===== src/rtl/serial_seq_tx.sv =====
// serial_seq_tx: framed serial word transmitter (preamble, data MSB first, idle gap).
// Define SERIAL_SEQ_TX_PARITY_EN to append an even-parity bit after the data bits.
module serial_seq_tx #(
    parameter int                 WIDTH   = 8,
    parameter int                 PRE_LEN = 4,
    parameter logic [PRE_LEN-1:0] PRE_PAT = 4'b1010,
    parameter int                 GAP_LEN = 2
) (
    input  logic             clk,
    input  logic             rst,
    input  logic             din_valid,
    input  logic [WIDTH-1:0] din_data,
    output logic             din_ready,
    output logic             x_out,
    output logic             x_en,
    output logic             done,
    output logic [1:0]       state
);
`ifdef SERIAL_SEQ_TX_PARITY_EN
    localparam int PAR = 1;
`else
    localparam int PAR = 0;
`endif
    localparam int M1   = (PRE_LEN > WIDTH + 1) ? PRE_LEN : WIDTH + 1;
    localparam int MAXC = (M1 > GAP_LEN) ? M1 : GAP_LEN;
    localparam int CW   = $clog2(MAXC + 1);
    localparam logic [CW-1:0] PRE_LD  = CW'(PRE_LEN - 1);
    localparam logic [CW-1:0] DATA_LD = CW'(WIDTH + PAR - 1);
    localparam logic [CW-1:0] GAP_LD  = CW'(GAP_LEN - 1);
    localparam logic [CW-1:0] ONE     = CW'(1);

    typedef enum logic [1:0] {IDLE = 2'b00, PRE = 2'b01, DATA = 2'b10, GAP = 2'b11} state_t;

    state_t             state_q, state_d;
    logic [CW-1:0]      cnt_q, cnt_d;
    logic [WIDTH-1:0]   shift_q, shift_d;
    logic [PRE_LEN-1:0] pre_sh;
    logic               data_bit;

    always_ff @(posedge clk or posedge rst) begin
        if (rst) begin
            state_q <= IDLE;
            cnt_q   <= '0;
            shift_q <= '0;
        end else begin
            state_q <= state_d;
            cnt_q   <= cnt_d;
            shift_q <= shift_d;
        end
    end

`ifdef SERIAL_SEQ_TX_PARITY_EN
    logic parity_q, parity_d;
    always_ff @(posedge clk or posedge rst) begin
        if (rst) parity_q <= 1'b0;
        else     parity_q <= parity_d;
    end
    always_comb parity_d = (state_q == IDLE && din_valid) ? ^din_data : parity_q;
    // The counter reaches zero on the extra cycle that follows the last data bit.
    assign data_bit = (cnt_q == '0) ? parity_q : shift_q[WIDTH-1];
`else
    assign data_bit = shift_q[WIDTH-1];
`endif

    always_comb begin
        state_d = state_q;
        cnt_d   = cnt_q;
        shift_d = shift_q;
        case (state_q)
            IDLE: if (din_valid) begin
                state_d = PRE;
                cnt_d   = PRE_LD;
                shift_d = din_data;
            end
            PRE: begin
                state_d = (cnt_q == '0) ? DATA : PRE;
                cnt_d   = (cnt_q == '0) ? DATA_LD : cnt_q - ONE;
            end
            DATA: begin
                shift_d = shift_q << 1;
                state_d = (cnt_q == '0) ? GAP : DATA;
                cnt_d   = (cnt_q == '0) ? GAP_LD : cnt_q - ONE;
            end
            GAP: begin
                state_d = (cnt_q == '0) ? IDLE : GAP;
                cnt_d   = (cnt_q == '0) ? '0 : cnt_q - ONE;
            end
            default: state_d = IDLE;
        endcase
    end

    // The preamble counts down from PRE_LEN-1, so it directly selects the next pattern bit.
    assign pre_sh = PRE_PAT >> cnt_q;

    always_comb begin
        din_ready = (state_q == IDLE);
        x_en      = (state_q == PRE) || (state_q == DATA);
        x_out     = (state_q == PRE) ? pre_sh[0] : (state_q == DATA) ? data_bit : 1'b0;
        done      = (state_q == GAP) && (cnt_q == '0);
        state     = state_q;
    end
endmodule

===== config.mk =====
export PLATFORM = asap7
export DESIGN_NAME = serial_seq_tx
export DESIGN_NICKNAME = d
export VERILOG_FILES = /design/src/rtl/serial_seq_tx.sv
export SDC_FILE = /design/constraint.sdc
export NUM_CORES = 1
export LEC_CHECK = 0
export BUFFER_PORTS_ARGS = -buffer_cell BUFx2_ASAP7_75t_R
export CORE_MARGIN = 1
export CORE_UTILIZATION = 50
export CORNER = TC
export CTS_CLUSTER_DIAMETER = 10
export DETAILED_ROUTE_END_ITERATION = 8
export GPL_TIMING_DRIVEN = 0
export PLACE_DENSITY_LB_ADDON = 0.3
export RECOVER_POWER = 50
export SETUP_SLACK_MARGIN = 5.0
export SLEW_MARGIN = 20
export SYNTH_ARGS = -nofsm -noshare
export SYNTH_HDL_FRONTEND = slang
export SYNTH_SLANG_ARGS = --single-unit

===== constraint.sdc =====
# times in ps, capacitances in fF
create_clock -name clk -period 230 [get_ports clk]
set_clock_uncertainty 20 [all_clocks]
set_input_delay 34.5 -clock clk [delete_from_list [all_inputs] [get_ports clk]]
set_output_delay 34.5 -clock clk [all_outputs]
set_load 0.5 [all_outputs]

=== After elaboration in Yosys (flattened, before gate mapping) ===
Cells that the tools add are included.

* Bits of input ports: 11
* Output and inout port bits: 6
* Flip-flop bits (word level): 14
* Logic and storage cells: 29

* Reduce and logical (&&, ||, !) cells: 6
* Muxes and demuxes: 14
* Shifts and indexed selects: 1
* Eq/ne operators: 4
* Add/sub/neg operators: 1

{| class="wikitable"
|+ Operators by type and width
! kind !! number
|-
| 4-bit two-way mux || 4
|-
| 4-bit one-hot mux with 4 select lines || 1
|-
| 8-bit one-hot mux with 2 select lines || 1
|-
| 8-bit two-way mux || 1
|-
| 2-bit one-hot mux with 4 select lines || 1
|-
| 2-bit two-way mux || 3
|-
| 2-bit == test, second input constant || 2
|-
| 4-bit logical NOT || 1
|-
| 4-bit by 4-bit >> shifter with 1-bit output, first input constant || 1
|-
| 4-bit by 1-bit subtractor with 4-bit output, second input constant || 1
|-
| 1-bit two-way mux || 3
|-
| 2-bit by 1-bit == test with 1-bit output, second input constant || 1
|-
| 2-bit logical NOT || 1
|-
| 2-bit != test, second input constant || 1
|-
| 2-bit AND reduction || 1
|-
| 2-bit nonzero test || 1
|-
| 1-bit logical AND || 1
|-
| 1-bit logical OR || 1
|}

=== Logic depth before layout (Yosys ltp) ===
Gate-level depths: netlist (run 1).

* Depth after elaboration: 3
* Gate-level depth with buffers: 5
* Depth with buffers taken out: 4

=== Worst setup path after synthesis (run 1) ===
No wires, ideal clock.

* Path type: register to output
* Start: register state_q[0] (netlist: state[0])
* End: output x_out
* Path buffers: 1
* Data required time: 175.5 ps
* Setup slack: 2.2 ps
* Cell stages (with the launch flop): 4
* Arrival time: 173.3 ps
* Cells stage by stage: DFFASRHQNx1 -> BUFx3 -> AND2x2 -> AO32x1

* Word-level cells in the longest chain between the ends: 3
* Elaborated cells between the ends (all ways): 4
* Those cells by class: eq/ne (2); mux (2)

{| class="wikitable"
|+ RTL lines
! element !! line !! source
|-
| start: declaration || 34 || <nowiki>state_t state_q, state_d;</nowiki>
|-
| start signal: assignment || 46 || <nowiki>state_q <= state_d;</nowiki>
|-
| 2-bit == test || 98 || <nowiki>x_out = (state_q == PRE) ? pre_sh[0] : (state_q == DATA) ? data_bit : 1'b0;</nowiki>
|-
| 1-bit two-way mux || 98 ||
|-
| 1-bit two-way mux (*) || 98 ||
|-
| end: declaration || 14 || <nowiki>output logic x_out,</nowiki>
|}

Mark *: on every way between the ends. The rest lies on a longest branch, timed or not.

=== Worst setup path after layout (run 1) ===
Same ends and word-level chain as after synthesis.

==> results of run 1 <==
-- flip-flops by register name (all words and copies together), names as in the netlist --
register	count
cnt_q	4
shift_q	8
state	2
-- routing by layer --
layer | global-route usage [%] | part of all wire, % | vias up
M1 | - | - | 404
M2 | 16.2 | 34 | 568
M7 | 0 | 0 | -
M3 | 15.3 | 50 | 84
M4 | 1.85 | 11 | 16
M6 | 0 | 0 | 0
M5 | 3.10 | 5.3 | 0
-- critical path, stage by stage, from the launching register on --
cell and delay, ps:
DFFASRHQNx1 67, BUFx3 28, INVx2 10, BUFx6f 19, AO32x1 29, BUFx3 18
-- layout by cell type (no fill, tap or decap), drive strengths merged, types with 3 or more instances in the layout --
cell type	n
NOR2	8
DFFASRHQN	14
AOI21	3
BUF	43
TIEHI	14
AO21	3
AO221	7
OA21	9
INV	14
AND3	12
AND2	3
-- kinds of logic (layout without fill, tap and decap cells) --
| kind of cell | Yosys count | in the layout | synth area share [%] |
|---|---|---|---|
| and+or+nand+nor | 28 | 28 | 20.0 |
| AOI/OAI and AO/OA | 27 | 27 | 25.7 |
| buffers and inverters | 20 | 57 | 9.46 |
| DFF | 14 | 14 | 42.0 |
| xor gates and xnor gates | 2 | 2 | 2.54 |
| other | 1 | 14 | 0.346 |
-- cell type report --
| class | count | area [sq um] | area share [%] |
|---|---|---|---|
| well taps | 36 | 1.05 | 5.79 |
| clock buffers | 3 | 0.219 | 1.21 |
| plain buffers | 6 | 0.846 | 4.66 |
| multi-input cells | 57 | 6.15 | 33.9 |
| tie cells | 14 | 0.612 | 3.38 |
| repair buffers | 34 | 3.25 | 17.9 |
| flip-flops and latches | 14 | 5.31 | 29.3 |
| inverters | 14 | 0.700 | 3.86 |
-- through the flow --
| step | TNS [ps] | instances | utilization [%] | hold slack [ps] |
|---|---|---|---|---|
| floorplan | 0 | 105 | - | 22.1 |
| global placement | -44.2 | 156 | 63.8 | 44.7 |
| detailed placement | -52.6 | 156 | 63.8 | 44.7 |
| CTS | -165 | 178 | 74.0 | 7.80 |
| global route | -221 | 178 | 75.1 | 9.65 |
| finish | -167 | 178 | 75.1 | 10.7 |
-- path summary, 6_finish.rpt --
path	start	endpoint	slack, ps	cells past startpoint
worst max-delay path	state[0]	x_out	-37	5
worst min-delay path	din_valid	state[0]	11	3
worst max register to register	state[0]	cnt_q[1]	-18	7
worst min register to register	shift_q[0]	shift_q[0]	58	2
max in group asynchronous	rst	shift_q[1]	151	3
min in group asynchronous	rst	shift_q[6]	14	3
-- synth_stat cells (2+ instances only) --
cell         instances  area (sq um)
DFFASRHQNx1         14          5.31
AND3x1              12          1.05
INVx1               12         0.525
OA21x2               9         0.919
NOR2x1               8         0.700
AO221x1              7          1.02
BUFx2                4         0.292
AND2x2               3         0.262
AO21x1               3         0.262
AOI21x1              3         0.350
AOI211x1             2         0.350
OA211x2              2         0.233
OR3x1                2         0.175
-- what timing repair did --
action                                  in CTS  in global routing
pin swaps                                    2                  4
endpoints found under the setup margin      13                 12
hold endpoints to repair                    14                  0
gates resized for setup                     19                  6
setup buffers                               18                  0
gates cloned                                 0                  0
hold buffers                                 1                  0
-- power breakdown --
| group | internal, mW | total [mW] | switching, mW |
|---|---|---|---|
| Combinational | 0.204 | 0.342 | 0.138 |
| Sequential | 0.123 | 0.150 | 0.0272 |
| Clock | 0.0135 | 0.0353 | 0.0218 |
| Total | 0.341 | 0.528 | 0.187 |
==> results.md, run 1 <==
- Syn Inst Count: slightly above 90
- Yosys warns: 1
- Area delta synth->final: 43.5%
- Port bufs: 15
- # setup viols final: 7
- Max Fclk: 3750 MHz
- CTS buffer count: 3
- Final Cycle Share: 116%
- Synth Register Bits: 14
- Pre-CTS WS: -24.7 ps
- Overall global routing resource usage: 7.46%
- Gr ovfl total: 0
- P_leak: between 10 and 15 nW
- Sequential fraction of the synthesis area: a little over two fifths
- H-tree depth: 1
- Overall power: 0.528 mW
- Status: finished with violations
- Fin area: between 15 and 20 sq um
- CP max FO: 4
- Vias per std cell: between 6 and 7
- Ys async rst share: between 90% and 100%
- Initial Utilization: about 52%
- Failing checks: setup timing
- RSZ-0062 raised after global routing: yes
- CTS root buf: BUFx2
- WS Path Type: flip-flop to output port
- Vias: 1072
- CTS Buffer Depth: 2
- Syn avg cell area: 0.137 sq um
- Ports: 17
- DR WL M4: roughly 31 um
- Die W: 7.03 um
- DIE AREA: between 40 and 50 sq um
- Fillers: around 110
- WL M2: about 96 um
- CTS sink cnt: 14
- Fraction of layout cells with a size suffix above 1: 44.4%
- Worst Hold Class: input pin to flip-flop
- HPWL after DPL: roughly 180 um
- Layout Nets: roughly 160
- Max-cap viol count: 0
- Least-Margin Pin Slew: around 120 ps
- M3 WL: approximately 140 um
- Top FF cell, synth: DFFASRHQNx1
- Post-synth cell types: 24
- Clock Pin Slew Worst Setup and Hold Paths: roughly 24 ps
- WP data arrival: between 200 and 250 ps
- Relative slew slack: a little over 60%
- Core Area: between 20 and 25 sq um
- Pins Over Slew Limit: 0
- Final GP Congestion: between 0.4 and 0.5
- N_diodes: 0
- Req. time, crit path: around 180 ps
- # rows: 18
- Placed Area: between 15 and 20 sq um
- DRC viols: 0
- Hold Fails Final Rpt: 0
- Total Wirelength: between 200 and 300 um
- Tmin final: ~270 ps
- Antenna Violating Nets Remaining: 0
- Die outline height: roughly 7 um
- Largest net degree at the start of global routing: 15
- Setup WS post-layout: -36.8 ps
- Critical Path End Type: output port
- Worst setup SP type: flip-flop
- Worst-Skew Late Latency: 41 ps
- Vias in the first global route: 1028
- CTS tree: done
- Per-cell routed wire length: about 1.6 um
- PD cells: 29100 nW/um^2
- Synthesized area: 12.6 sq um
- Max VDD drop: 12100 uV
- Drt pass-1 iters: 4
- First-pass GRT wire length: 467 um
- Initial DRC count: 43
Power figures use the tool's default switching activity.
==> run 2: changes to the inputs <==
--- a/config.mk
+++ b/config.mk
@@ -11,9 +11,11 @@
 export CORNER = TC
 export CTS_CLUSTER_DIAMETER = 10
 export DETAILED_ROUTE_END_ITERATION = 8
+export GPL_ROUTABILITY_DRIVEN = 0
 export GPL_TIMING_DRIVEN = 0
 export PLACE_DENSITY_LB_ADDON = 0.3
 export RECOVER_POWER = 50
+export REMOVE_ABC_BUFFERS = 1
 export SETUP_SLACK_MARGIN = 5.0
 export SLEW_MARGIN = 20
 export SYNTH_ARGS = -nofsm -noshare
==> results.md, run 2 (synthesis gave the netlist of run 1 again) <==
- Hold Fails Final Rpt: 0
- Max reg flops: 8
- Clock Pin Slew Worst Setup and Hold Paths: ~28 ps
- Port bufs: 16
- # setup viols final: 16
- CTS sink cnt: 14
- M2 Resource Use GR: around 14%
- Status: finished with violations
- Antenna Violating Nets Remaining: 0
- Worst setup SP type: flip-flop
- Gr ovfl total: 0
- CTS root buf: BUFx2
- DRC viols: 0
- Vias per std cell: slightly above 6
- Total Wirelength: slightly above 300 um
- Worst Reg2Reg Path Length in Cells: 7
- Clk pwr share: a little under a tenth
- Final Cycle Share: 116%
- Worst r2r dst: cnt_q[1]
- Vias in the first global route: between 1000 and 1500
- Biggest register: shift_q
- Least-Margin Pin Slew: 122 ps
- GRT busiest layer: M3
- Layout Nets: ~160
- Overall power: 0.558 mW
- Tmin final: between 200 and 300 ps
- First-pass GRT wire length: approximately 450 um
- P_leak: 14.5 nW
- Initial DRC count: 64
- Sw Pwr: between 0.15 and 0.2 mW
- WS Path Type: flip-flop to output port
- Fin area: roughly 18 sq um
- M3 WL: 155 um
- DR WL M4: 32 um
- Drt pass-1 iters: 2
- Max-cap viol count: 0
- CP max FO: 6
- Req. time, crit path: 176 ps
- DIE AREA: 49.4 sq um
- WP data arrival: 213 ps
- RSZ-0062 raised after global routing: yes
- Critical Path Start: state[1]
- Overall global routing resource usage: around 7.5%
- Switching share of power: between 30% and 40%
- Die W: ~7.0 um
- Placed Area: between 10 and 15 sq um
- Critical Path End Type: output port
- Worst-Skew Late Latency: around 43 ps
- Commonest cells after routing, fill and taps aside: BUFx3, BUFx2, DFFASRHQNx1, TIEHIx1, AND3x1
- Per-cell routed wire length: between 1.5 and 2 um
- R2R Setup Slk: -18 ps
- Initial Utilization: a little over half
- Sequential share of power: a little over a quarter
- Failing checks: setup timing
- Die outline height: ~7.0 um
- # rows: 18
- Int Power: roughly 0.36 mW
- Setup WS post-layout: -37.1 ps
- HPWL after DPL: 162 um
- Fraction of layout cells with a size suffix above 1: roughly 46%
- Critical Path End: x_out
- Reg-to-Reg Start: state[0]
- PD cells: around 30000 nW/um^2
- Largest net degree at the start of global routing: 21
- Gate power share: 63.7%
- CTS buffer count: 3
- Pins Over Slew Limit: 0
- Area delta synth->final: 46.0%
- Ports: 17
- H-tree depth: 1
- Most common cell after layout, fill and taps aside: BUFx3
- Routing usage on M4: 2.11%
- N_diodes: 0
- Max Fclk: ~3700 MHz
- Vias: 1120
- CTS Buffer Depth: 2
- Relative slew slack: about three fifths
- WL M2: ~100 um
- Worst Hold Class: input pin to asynchronous set/reset pin
- Core Area: 24.1 sq um
- CTS tree: done
- M3 Use GR: ~15%
- Max VDD drop: 12900 uV
-- run 2: power by group through the flow --
stage          clock network, mW  registers, mW  logic [mW]
2_1_floorplan                  0          0.169       0.160
3_3_place_gp                   0          0.176       0.193
3_5_place_dp                   0          0.177       0.196
4_1_cts                   0.0519          0.149       0.311
5_1_grt                   0.0545          0.152       0.367
6_report                  0.0522          0.150       0.356
-- run 2: worst min-delay path by stage --
stage               cells past startpoint  startpoint  slack, ps    endpoint
CTS                                     3         rst         13  shift_q[1]
global placement                        2         rst         45  shift_q[3]
floorplan                               1         rst         22    cnt_q[0]
global route                            3         rst         14    state[0]
detailed placement                      2         rst         47  shift_q[4]
finish                                  3         rst         13    state[0]
-- run 2: per-stage QoR --
| step | hold slack [ps] | util, % | TNS (ps) | std cells | setup WS, ps |
|---|---|---|---|---|---|
| after floorplan | 22.1 | - | -213 | 99 | -31.9 |
| after global placement | 45.4 | 61.7 | -650 | 151 | -65.8 |
| after global routing | 14.1 | 76.4 | -348 | 181 | -42.1 |
| after detailed placement | 46.5 | 61.7 | -715 | 151 | -67.7 |
| after CTS | 13.0 | 72.2 | -113 | 173 | -33.5 |
| final | 12.6 | 76.4 | -289 | 181 | -37.1 |
-- run 2: worst max-delay path, cell delays in order, from the launching register on --
cell and delay [ps]:
DFFASRHQNx1 75, BUFx6f 30, AND3x1 17, AO32x1 28, BUFx3 18
-- run 2: timing repair --
item / CTS / global route
endpoints found under the setup margin: 19 / 17
hold buffers: 1 / 0
hold endpoints to repair: 14 / 0
setup buffers: 17 / 10
pin swaps: 4 / 6
gates resized for setup: 17 / 10
-- run 2: area by class of cell --
cell class                 instances  area [sq um]
multi-input combinational         57          6.21
fill                             109          5.69
sequential                        14          5.31
timing repair buffer              42          4.16
tap                               36          1.05
inverter                          14         0.729
tie                               14         0.612
clock buffer                       4         0.394
-- run 2: layer usage --
metal / vias to the layer above / part of all wire [%]
M1: 409 / -
M2: 580 / 33
M3: 112 / 50
M4: 19 / 10
M5: 0 / 6.2
M6: 0 / 0
M7: - / 0
==> run 3: changes to the inputs <==
--- a/config.mk
+++ b/config.mk
@@ -16,7 +16,7 @@
 export PLACE_DENSITY_LB_ADDON = 0.3
 export RECOVER_POWER = 50
 export REMOVE_ABC_BUFFERS = 1
-export SETUP_SLACK_MARGIN = 5.0
+export SETUP_SLACK_MARGIN = 30.0
 export SLEW_MARGIN = 20
 export SYNTH_ARGS = -nofsm -noshare
 export SYNTH_HDL_FRONTEND = slang
==> results.md, run 3 (synthesis gave the netlist of run 1 again) <==
- Fillers: around 110
- Vias per std cell: approximately 6.3
- Gate power share: between 60% and 70%
- DRC viols: 0
- CP peak stage delay: ~72 ps
- Ordered list of cells on the worst path: BUFx6f -> AND3x1 -> AO32x1 -> BUFx3
- WS Path Type: flip-flop to output port
- Worst Hold Class: input pin to asynchronous set/reset pin
- Critical Path Slowest Stage Cell: DFFASRHQNx1
- WP data arrival: 211 ps
- Max reg flops: 8
- Core Area: 24.1 sq um
- Hold Fails Final Rpt: 0
- Reg-to-Reg Start: state[0]
- Clock Pin Slew Worst Setup and Hold Paths: 26 ps
- Vias: between 1000 and 1500
- Critical Path End Type: output port
- Biggest register: shift_q
- First-pass GRT wire length: around 460 um
- Die outline height: roughly 7 um
- CTS sink cnt: 14
- RSZ-0062 raised after global routing: yes
- Port bufs: 16
- Die W: 7.03 um
- Max-cap viol count: 0
- Switching share of power: a little over a third
- Antenna Violating Nets Remaining: 0
- Gr ovfl total: 0
- Per-cell routed wire length: 1.75 um
- Overall power: roughly 0.56 mW
- Drt pass-1 iters: 2
- CP max FO: 6
- Overall global routing resource usage: roughly 7.4%
- Status: finished with violations
- Layout Nets: 154
- Max VDD drop: approximately 13000 uV
- Critical Path Start: state[1]
- Tmin final: 266 ps
- Worst setup SP type: flip-flop
- Ports: 17
- # rows: 18
- Total Wirelength: approximately 310 um
- Int Power: ~0.36 mW
- Vias in the first global route: 1022
- DIE AREA: approximately 49 sq um
- Largest net degree at the start of global routing: 21
- Most common cell after layout, fill and taps aside: BUFx3
- Sequential share of power: roughly a quarter
- Worst-Skew Late Latency: between 40 and 50 ps
- CTS tree: done
- Relative slew slack: between 60% and 70%
- N_diodes: 0
- Initial DRC count: 36
- Pins Over Slew Limit: 0
- Area delta synth->final: 46.2%
- Initial Utilization: between 50% and 60%
- H-tree depth: 1
- Sw Pwr: approximately 0.20 mW
- Clk pwr share: a little under a tenth
- Fraction of layout cells with a size suffix above 1: between 40% and 50%
- P_leak: 14.5 nW
- CTS root buf: BUFx2
- HPWL after DPL: about 160 um
- Failing checks: setup timing
- Setup WS post-layout: -35.6 ps
- CTS buffer count: 3
- Setup TNS: -284 ps
- Max Fclk: ~3800 MHz
- Final Cycle Share: 115%
- CTS Buffer Depth: 2
- PD cells: 30400 nW/um^2
- Least-Margin Pin Slew: 122 ps
- Req. time, crit path: ~180 ps
- # setup viols final: 17
- Commonest cells after routing, fill and taps aside: BUFx3, BUFx2, DFFASRHQNx1, TIEHIx1
## run 3: worst max-delay path, delay by kind of cell, from the launching register on
kind | cells | cell delay (ps)
and+or+nand+nor | 1 | 25
DFF | 1 | 72
buffers and inverters | 2 | 45
AOI/OAI and AO/OA | 1 | 25
## run 3: power groups by stage
| stage | registers, mW | logic, mW | clock network (mW) |
|---|---|---|---|
| after floorplan | 0.169 | 0.160 | 0 |
| after global placement | 0.176 | 0.193 | 0 |
| after detailed placement | 0.177 | 0.196 | 0 |
| after CTS | 0.149 | 0.325 | 0.0519 |
| after global routing | 0.151 | 0.372 | 0.0544 |
| final | 0.149 | 0.362 | 0.0515 |
## run 3: routing by layer
layer / track usage (%) / wire length (um) / vias up
M2: 15.8 / 103 / 616
M1: - / - / 403
M6: 0 / 0 / 0
M5: 3.19 / 19 / 0
M3: 15.4 / 162 / 89
M7: 0 / 0 / -
M4: 1.85 / 27 / 17
## run 3: layout make-up
cell class | instances | area [sq um] | share of cell area [%]
Multi-Input combinational cell | 57 | 6.39 | 34.5
Sequential cell | 14 | 5.31 | 28.7
Timing Repair Buffer | 39 | 4.01 | 21.7
Tap cell | 36 | 1.05 | 5.68
Inverter | 14 | 0.729 | 3.94
Tie cell | 14 | 0.612 | 3.31
Clock buffer | 4 | 0.394 | 2.13
## run 3: path summary, 6_finish.rpt
check	end	slack, ps	cells after the start
setup / recovery	x_out	-36	4
hold / removal	shift_q[4]	14	3
setup reg to reg	cnt_q[1]	-16	7
hold reg to reg	shift_q[5]	57	2
max in group asynchronous	cnt_q[0]	151	3
min in group clk	state[0]	23	3
## run 3: stage by stage
step	instance area (sq um)	std cells	setup WS, ps	hold WS [ps]	utilization (%)
floorplan	12.7	99	-31.9	22.1	-
global placement	14.9	151	-65.8	45.4	61.7
detailed placement	14.9	151	-67.7	46.5	61.7
CTS	17.8	174	-33.5	13.0	73.9
global route	18.5	178	-42.0	15.1	76.6
finish	18.5	178	-35.6	13.8	76.6
## run 3: timing repair
| action | in CTS | in global routing |
|---|---|---|
| endpoints found under the hold margin | 14 | 0 |
| gates resized for setup | 23 | 8 |
| hold buffers | 1 | 0 |
| setup buffers | 18 | 4 |
| setup endpoints to repair | 20 | 20 |
| pin swaps | 7 | 5 |
| cloned | 0 | 0 |
